**src/rtl/pc_sequencer.sv**
```systemverilog
`default_nettype none
// ============================================================================
// Module      : pc_sequencer
// Description : Instruction fetch sequencer. Issues one fetch at a time to the
//               instruction memory, hands the returned word to decode, and
//               holds it until decode accepts it. It then computes the next
//               PC (JALR > JAL > taken branch > +4). A target with bit 1 set
//               is misaligned: it diverts the PC to TRAP_VEC and pulses
//               misalign_err.
// Ports       : clock, reset (async, active-high)
//               stall                     - decode not ready, hold instruction
//               br_en/br_taken/jal_en/jalr_en, imm_b/imm_j/jalr_tgt
//                                         - redirect info for held instruction
//               imem_req/imem_addr        - fetch request and address
//               imem_ready/imem_valid/imem_rdata - memory handshake/response
//               inst_valid/inst/inst_pc   - instruction to decode
//               pc, pc_sel, jlr_sel       - architectural PC and select codes
//               misalign_err              - one-cycle misaligned-redirect pulse
// Revision    : 1.0 - initial release
// ============================================================================
module pc_sequencer #(
    parameter logic [31:0] RESET_VEC = 32'h0000_0000,
    parameter logic [31:0] TRAP_VEC  = 32'h0000_0100
) (
    input  logic        clock,
    input  logic        reset,
    input  logic        stall,
    input  logic        br_en,
    input  logic        br_taken,
    input  logic        jal_en,
    input  logic        jalr_en,
    input  logic [31:0] imm_b,
    input  logic [31:0] imm_j,
    input  logic [31:0] jalr_tgt,
    output logic        imem_req,
    output logic [31:0] imem_addr,
    input  logic        imem_ready,
    input  logic        imem_valid,
    input  logic [31:0] imem_rdata,
    output logic        inst_valid,
    output logic [31:0] inst,
    output logic [31:0] inst_pc,
    output logic [31:0] pc,
    output logic [1:0]  pc_sel,
    output logic        jlr_sel,
    output logic        misalign_err
);

    localparam logic [31:0] c_PC_STEP  = 32'd4;
    localparam logic [31:0] c_JALR_MSK = 32'hFFFF_FFFE;

    localparam logic [1:0] c_SEL_SEQ = 2'd0;
    localparam logic [1:0] c_SEL_JAL = 2'd1;
    localparam logic [1:0] c_SEL_BR  = 2'd2;
    localparam logic [1:0] c_SEL_RST = 2'd3;

    typedef enum logic [1:0] {
        ST_RST  = 2'd0,
        ST_REQ  = 2'd1,
        ST_WAIT = 2'd2,
        ST_HOLD = 2'd3
    } state_t;

    state_t      r_state;
    state_t      w_state_nxt;
    logic        w_imem_req;
    logic        w_capture;
    logic        w_advance;

    logic [31:0] r_pc;
    logic [1:0]  r_pc_sel;
    logic        r_jlr_sel;
    logic [31:0] r_inst;
    logic [31:0] r_inst_pc;
    logic        r_inst_valid;
    logic        r_misalign;

    logic [31:0] w_target;
    logic [1:0]  w_sel;
    logic        w_jlr;
    logic        w_misalign;

    // ------------------------------------------------------------------
    // FSM state register
    // ------------------------------------------------------------------
    always_ff @(posedge clock or posedge reset) begin
        if (reset) begin
            r_state <= ST_RST;
        end else begin
            r_state <= w_state_nxt;
        end
    end

    // ------------------------------------------------------------------
    // FSM next-state and control. Only one fetch is ever in flight: a new
    // request is raised only after the previous instruction left HOLD.
    // ------------------------------------------------------------------
    always_comb begin
        w_state_nxt = r_state;
        w_imem_req  = 1'b0;
        w_capture   = 1'b0;
        w_advance   = 1'b0;
        case (r_state)
            ST_RST: begin
                w_state_nxt = ST_REQ;
            end
            ST_REQ: begin
                w_imem_req = 1'b1;
                if (imem_ready) begin
                    w_state_nxt = ST_WAIT;
                end
            end
            ST_WAIT: begin
                if (imem_valid) begin
                    w_capture   = 1'b1;
                    w_state_nxt = ST_HOLD;
                end
            end
            ST_HOLD: begin
                if (!stall) begin
                    w_advance   = 1'b1;
                    w_state_nxt = ST_REQ;
                end
            end
            default: begin
                w_state_nxt = ST_RST;
            end
        endcase
    end

    // ------------------------------------------------------------------
    // Next-PC selection, relative targets based on the held inst_pc.
    // ------------------------------------------------------------------
    always_comb begin
        w_target = r_inst_pc + c_PC_STEP;
        w_sel    = c_SEL_SEQ;
        w_jlr    = 1'b0;
        if (jalr_en) begin
            w_target = jalr_tgt & c_JALR_MSK;
            w_jlr    = 1'b1;
        end else if (jal_en) begin
            w_target = r_inst_pc + imm_j;
            w_sel    = c_SEL_JAL;
        end else if (br_en && br_taken) begin
            w_target = r_inst_pc + imm_b;
            w_sel    = c_SEL_BR;
        end
    end

    assign w_misalign = w_target[1];

    // ------------------------------------------------------------------
    // Datapath registers
    // ------------------------------------------------------------------
    always_ff @(posedge clock or posedge reset) begin
        if (reset) begin
            r_pc         <= RESET_VEC;
            r_pc_sel     <= c_SEL_RST;
            r_jlr_sel    <= 1'b0;
            r_inst       <= 32'd0;
            r_inst_pc    <= 32'd0;
            r_inst_valid <= 1'b0;
            r_misalign   <= 1'b0;
        end else begin
            r_misalign <= 1'b0;
            if (w_capture) begin
                r_inst       <= imem_rdata;
                r_inst_pc    <= r_pc;
                r_inst_valid <= 1'b1;
            end
            if (w_advance) begin
                r_inst_valid <= 1'b0;
                r_pc_sel     <= w_sel;
                r_jlr_sel    <= w_jlr;
                r_misalign   <= w_misalign;
                r_pc         <= w_misalign ? TRAP_VEC : w_target;
            end
        end
    end

    assign imem_req     = w_imem_req;
    assign imem_addr    = r_pc;
    assign inst_valid   = r_inst_valid;
    assign inst         = r_inst;
    assign inst_pc      = r_inst_pc;
    assign pc           = r_pc;
    assign pc_sel       = r_pc_sel;
    assign jlr_sel      = r_jlr_sel;
    assign misalign_err = r_misalign;

endmodule
`default_nettype wire

```
**config.mk**
```make
export PLATFORM = asap7
export DESIGN_NAME = pc_sequencer
export DESIGN_NICKNAME = d
export VERILOG_FILES = /design/src/rtl/pc_sequencer.sv
export SDC_FILE = /design/constraint.sdc
export NUM_CORES = 1
export LEC_CHECK = 0
export BUFFER_PORTS_ARGS = -buffer_cell BUFx2_ASAP7_75t_R
export CAP_MARGIN = 20
export CORE_AREA = 1 1 17 17.2
export CORNER = WC
export DETAILED_ROUTE_END_ITERATION = 12
export DIE_AREA = 0 0 18 18.2
export HOLD_SLACK_MARGIN = 10.0
export PLACE_DENSITY_LB_ADDON = 0.3
export SYNTH_ARGS = -nofsm -noshare
export SYNTH_HDL_FRONTEND = slang
export SYNTH_SLANG_ARGS = --single-unit
```
**constraint.sdc**
```tcl
# times in ps, capacitances in fF
create_clock -name clock -period 1485 [get_ports clock]
set_input_delay 0 -clock clock [delete_from_list [all_inputs] [get_ports clock]]
set_output_delay 0 -clock clock [all_outputs]
set_load 3 [all_outputs]
```
==> impl_metrics.json, run 1 <==
{
  "drc": 0,
  "die-area_sq_um": 328,
  "path_cells": "OR5x2 -> OR3x1 -> OR2x6 -> OR5x1 -> OR3x1 -> OA22x2 -> OA211x2 -> NOR2x1 -> AO21x2 -> XNOR2x1 -> AOI21x1 -> BUFx2",
  "crit_type": "reg -> reg",
  "ios": 271,
  "wl_per_cell_um": 2.45,
  "post-cts-setup-buffer-count": 0,
  "via_per_inst": 7.66,
  "period_needed_ps": 828,
  "power_uw": 675,
  "synth-simple-area-share": 0.202,
  "track_usage": 0.161,
  "hp-class": "in -> reg",
  "finalSetupViolCount": 0,
  "setup_tns_ps": 0,
  "die_width_um": 18,
  "via_count": 13900,
  "ys_warn_count": 1,
  "drt_iter0_drc": 395,
  "core_area_sq_um": 254,
  "relSlewSlack": 0.115,
  "worstHoldStart": "jalr_tgt[26]",
  "drive_above_1_share": 0.583,
  "dpl_cell_area_sq_um": 171,
  "rr_startpoint": "inst_pc[4]",
  "tightest_slew_ps": 283,
  "cts_tree": "built",
  "skew_ps": 8.70,
  "final_cell_count_no_fill": 1820,
  "synthTopCellsByArea": "DFFASRHQNx1, XNOR2x2, OA21x2",
  "io_buffers": 266,
  "cts_max_level": 3,
  "cp_data_required_time_ps": 1561,
  "holdBufCountCts": 199,
  "synth.distinct_cells": 45,
  "drv_slew": 0,
  "r2r_end": "imem_addr[29]",
  "cts_made_buffers": 9,
  "ir_worst_vdd_uv": 1930,
  "placed_cells": 1605,
  "grt-ovfl-total": 0,
  "layout_common_cells": "BUFx2, INVx1, XNOR2x2",
  "worstPathMaxFanout": 9,
  "max_freq_ghz": 1.21,
  "clock-sinks": 101,
  "p_leak_uw": 1.97,
  "synth_top_area_frac": 0.255,
  "fill_cells": 1230,
  "syn_inst": 1208,
  "dominantRegCellSynth": "DFFASRHQNx1",
  "postRouteAntennaNets": 0,
  "die_h_um": 18.2,
  "start_util": 0.592,
  "rows": 59,
  "endpoint_kind": "flop",
  "synthAdderAreaFrac": 0.0237,
  "holdPathStages": 5,
  "max_stage_delay_ps": 154,
  "maxCapViolations": 0,
  "grt_max_degree": 52,
  "synth_area_leader_cell": "DFFASRHQNx1",
  "startpoint_type": "flop",
  "synth_comb_area_leader": "compound AO/OA/AOI/OAI gates",
  "grt_pass1_wl_um": 6710,
  "crit_buf_inv": 1,
  "rsz0062_at_grt": "no",
  "synth_compound_area_frac": 0.287,
  "worst_ep_arrival_time_ps": 904,
  "grt_pass1_vias": 12800,
  "synth_xor_area_frac": 0.145,
  "cpLargestDelayFamily": "simple AND/OR/NAND/NOR gates",
  "hold_viol_final": 0,
  "crit_slowest_cell": "DFFASRHQNx1",
  "gp_congestion": 0.615,
  "cts-root-buf": "BUFx4",
  "syn_area_sq_um": 150,
  "synth_seq_cells": 101,
  "final_cell_area_sq_um": 188,
  "routed_wl_um": 4460,
  "hpwl_um": 3130,
  "final_common_cell": "BUFx2",
  "antennaDiodeCount": 0,
  "crit_cells": 12,
  "hold_end": "imem_addr[26]",
  "firstDrtPassIters": 4,
  "r2r_cells": 12,
  "postSynth.asyncResetShare": 1.00,
  "power_density_nw_per_um2": 3600,
  "clk_pin_slew_ps": 55,
  "insertion_delay_ps": 104,
  "period_share": 0.557,
  "status": "finished, final reports clean",
  "synth.avg_cell_area_sq_um": 0.124,
  "cts.path.max_buffers": 2,
  "yosysSeqAreaShare": 0.255,
  "cpMostUsedCell": "OR3x1",
  "nNetsFinal": 1836,
  "syn_to_final_growth_pct": 25.1,
  "rrSetupSlack_ps": 657
}
per-layer routing:
metal / wire length (um) / vias to the layer above / global-route usage / part of all wire
M5: 184 / 4 / 0.0365 / 0.041
M2: 1380 / 7389 / 0.346 / 0.31
M7: 2 / - / 0.00105 / 0.00045
M4: 659 / 186 / 0.0472 / 0.15
M6: 1 / 2 / 0.000381 / 0.00022
M3: 2230 / 1361 / 0.350 / 0.50
M1: - / 4995 / - / -
stage by stage:
stage / hold WS, ps / setup WS, ps / utilization
CTS: 10.1 / 664 / 0.740
global placement: 20.7 / 706 / 0.672
global route: 10.3 / 640 / 0.740
detailed placement: 21.0 / 701 / 0.672
floorplan: -7.88 / 768 / -
finish: 13.1 / 657 / 0.740
worst max-delay path by stage:
stage,startpoint,endpoint,slack (ps)
2_1_floorplan,inst_pc[2],imem_addr[23],768
3_3_place_gp,inst_pc[4],imem_addr[29],706
3_5_place_dp,inst_pc[4],imem_addr[29],701
4_1_cts,inst_pc[4],imem_addr[29],664
5_1_grt,inst_pc[4],imem_addr[29],640
6_report,inst_pc[4],imem_addr[29],657
worst min-delay path, stage by stage:
cell and delay [ps]:
BUFx2 24, BUFx2 27, BUFx2 26, OA21x2 34, AO32x1 37
sequential cells by signal, indices dropped and copies added, names as in the netlist:
signal and count:
pc_sel 2, inst_valid 1, inst_pc 31, jlr_sel 1, inst 32, misalign_err 1, imem_addr 31, r_state 2
cells by family (layout without fill, tap and decap cells):
logic type | after synthesis | count (layout)
adders and majority gates | 26 | 26
AOI/OAI and AO/OA | 385 | 385
buffers and inverters | 221 | 613
DFF | 101 | 101
and+or+nand+nor | 338 | 338
other | 2 | 104
xor gates and xnor gates | 135 | 135
cells in the mapped netlist (all sizes together), types with 2 or more instances:
library cell / n
OA22: 2
OAI22: 4
XNOR2: 114
AO211: 2
OR4: 9
INV: 121
AOI211: 7
AO31: 4
AND3: 33
AOI21: 25
OA21: 100
OA211: 55
MAJ: 24
NAND2: 59
OA31: 2
NOR3: 2
DFFASRHQN: 101
NOR2: 16
AOI22: 2
FA: 2
AOI221: 4
XOR2: 21
OR2: 66
AO32: 24
AND4: 12
AND2: 103
OAI21: 11
AO221: 15
AO22: 20
BUF: 100
AO21: 107
OR3: 31
OR5: 7
cell type report:
type	count	area (sq um)	area share
Clock buffer	9	0.919	0.00489
Clock inverter	7	1.71	0.00909
Inverter	121	5.44	0.0290
Multi-Input combinational cell	884	98.6	0.525
Sequential cell	101	38.3	0.204
Tap cell	118	3.44	0.0183
Tie cell	104	4.55	0.0242
Timing Repair Buffer	476	34.8	0.185
report_power, final:
part	leakage, uW	internal [uW]	switching (uW)
Combinational	1.70	254	237
Clock	0.0331	12.5	27.9
Sequential	0.245	108	33.7
No activity file was read; power rests on OpenSTA's default activity.
==> run 2: changes to the inputs <==
Settings changed: CORE_AREA 1 1 17 17.2 to 1 1 18.3 18.5, DIE_AREA 0 0 18 18.2 to 0 0 19.3 19.5.
Clock period 1485 ps to 670 ps, I/O delays scaled along.
==> impl_metrics.json, run 2 (same netlist as run 1, synthesis figures left out) <==
{
  "antennaDiodeCount": 0,
  "rr_startpoint": "inst_pc[2]",
  "postRouteAntennaNets": 0,
  "drive_above_1_share": 0.608,
  "crit_type": "reg -> reg",
  "cpMostUsedCell": "OR3x1",
  "wl_per_cell_um": 2.42,
  "endpoint_kind": "flop",
  "max_stage_delay_ps": 109,
  "rsz0062_at_grt": "yes",
  "hold_viol_final": 0,
  "violations": "setup timing",
  "worstSetupStartpoint": "inst_pc[2]",
  "status": "finished, violations left",
  "firstDrtPassIters": 4,
  "path_cells": "BUFx2 -> OR5x2 -> OR3x1 -> OR2x6 -> OR5x1 -> OR3x1 -> OA22x2 -> OA211x2 -> NOR2x1 -> AO21x2 -> XNOR2x1 -> AOI21x1",
  "cts.path.max_buffers": 2,
  "start_util": 0.504,
  "routed_wl_um": 4650,
  "cpLargestDelayFamily": "simple AND/OR/NAND/NOR gates",
  "power_density_nw_per_um2": 7950,
  "cts_made_buffers": 9,
  "nNetsFinal": 1927,
  "cts_max_level": 3,
  "ios": 271,
  "hp-class": "in -> reg",
  "die-area_sq_um": 376,
  "final_common_cell": "BUFx2",
  "largest_reg_flops": 32,
  "layout_common_cells": "BUFx2, INVx1, XNOR2x2",
  "maxCapViolations": 0,
  "drc": 0,
  "power_uw": 1550,
  "fin_util": 0.656,
  "via_count": 14300,
  "grt_pass1_wl_um": 6930,
  "period_share": 1.03,
  "worst_slack_ps": -19.9,
  "startpoint_type": "flop",
  "via_per_inst": 7.46,
  "cts_tree": "built",
  "ir_worst_vdd_uv": 2450,
  "worstPathMaxFanout": 4,
  "tightest_slew_ps": 254,
  "finalSetupViolCount": 5,
  "place_ws_ps": -21.4,
  "hold_ws_ps": 14.4,
  "hpwl_um": 3450,
  "gp_congestion": 0.602,
  "die_h_um": 19.5,
  "cp_data_required_time_ps": 752,
  "drv_slew": 0,
  "relSlewSlack": 0.206,
  "crit_slowest_cell": "DFFASRHQNx1",
  "core_area_sq_um": 298,
  "io_buffers": 266,
  "skew_ps": 11.3,
  "crit_buf_inv": 1,
  "track_usage": 0.146,
  "rows": 64,
  "worst_ep_arrival_time_ps": 772,
  "clk_pin_slew_ps": 55,
  "insertion_delay_ps": 108,
  "max_freq_ghz": 1.45,
  "grt-ovfl-total": 0,
  "die_width_um": 19.3,
  "p_leak_uw": 2.08,
  "clock-sinks": 101,
  "syn_to_final_growth_pct": 30.1,
  "drt_iter0_drc": 342,
  "grt_pass1_vias": 13000,
  "period_needed_ps": 690,
  "worstHoldStart": "jalr_tgt[23]",
  "grt_max_degree": 56,
  "cts-root-buf": "BUFx4"
}
==> run 2: cell types whose count changed in the layout (fill, tap and decap cells not counted), moves of 2 or more <==
cell,before,now
BUFx2,474,554
AND3x1,33,31
BUFx6f,0,2
AO21x2,1,3
BUFx5,0,2
BUFx3,1,8
AO21x1,106,104
AND3x2,0,2
==> run 2: through the flow <==
stage          instances  cell area, sq um  setup TNS [ps]
3_5_place_dp        1683               176           -85.0
4_1_cts             1915               195           -73.6
2_1_floorplan       1310               155           -39.8
5_1_grt             1921               195            -178
3_3_place_gp        1683               176           -32.7
6_report            1921               195           -79.4
==> run 2: repair_timing <==
item | in CTS | in global routing
endpoints found under the setup margin | 13 | 16
setup buffers | 4 | 5
pin swaps | 6 | 13
hold endpoints to repair | 124 | 1
hold buffers | 212 | 1
==> run 2: power by group <==
part | leakage [uW] | internal [uW] | switching [uW]
combinational | 1.80 | 606 | 560
clock | 0.0332 | 27.7 | 61.9
sequential | 0.245 | 239 | 56.1
total | 2.08 | 872 | 677
==> run 2: worst paths after layout <==
check	endpoint	slack, ps	cells past startpoint
min in group asynchronous	pc_sel[1]	23	7
min reg2reg	jlr_sel	89	1
max	imem_addr[29]	-20	12
max reg2reg	imem_addr[29]	-20	12
min	imem_addr[23]	14	5
max in group asynchronous	inst_pc[16]	503	8
==> run 2: final cells by class <==
cell class	instances	area (sq um)
inverter	121	5.45
multi-input combinational	884	98.7
clock buffer	9	0.919
clock inverter	7	1.88
tap	128	3.73
tie	104	4.55
sequential	101	38.3
timing repair buffer	567	41.8
fill	1484	102
==> run 2: per-layer routing <==
| layer | vias to the layer above | global-route usage | routed length, um | share of wire |
|---|---|---|---|---|
| M1 | 5176 | - | - | - |
| M2 | 7729 | 0.321 | 1510 | 0.33 |
| M3 | 1239 | 0.312 | 2340 | 0.50 |
| M4 | 181 | 0.0396 | 617 | 0.13 |
| M5 | 2 | 0.0352 | 171 | 0.037 |
| M6 | 0 | 0 | 0 | 0 |
| M7 | - | 0 | 0 | 0 |
==> run 2: worst min-delay path, stage by stage <==
cell and delay, ps:
BUFx2 24, BUFx2 31, BUFx2 30, AO221x1 38, AO22x1 29
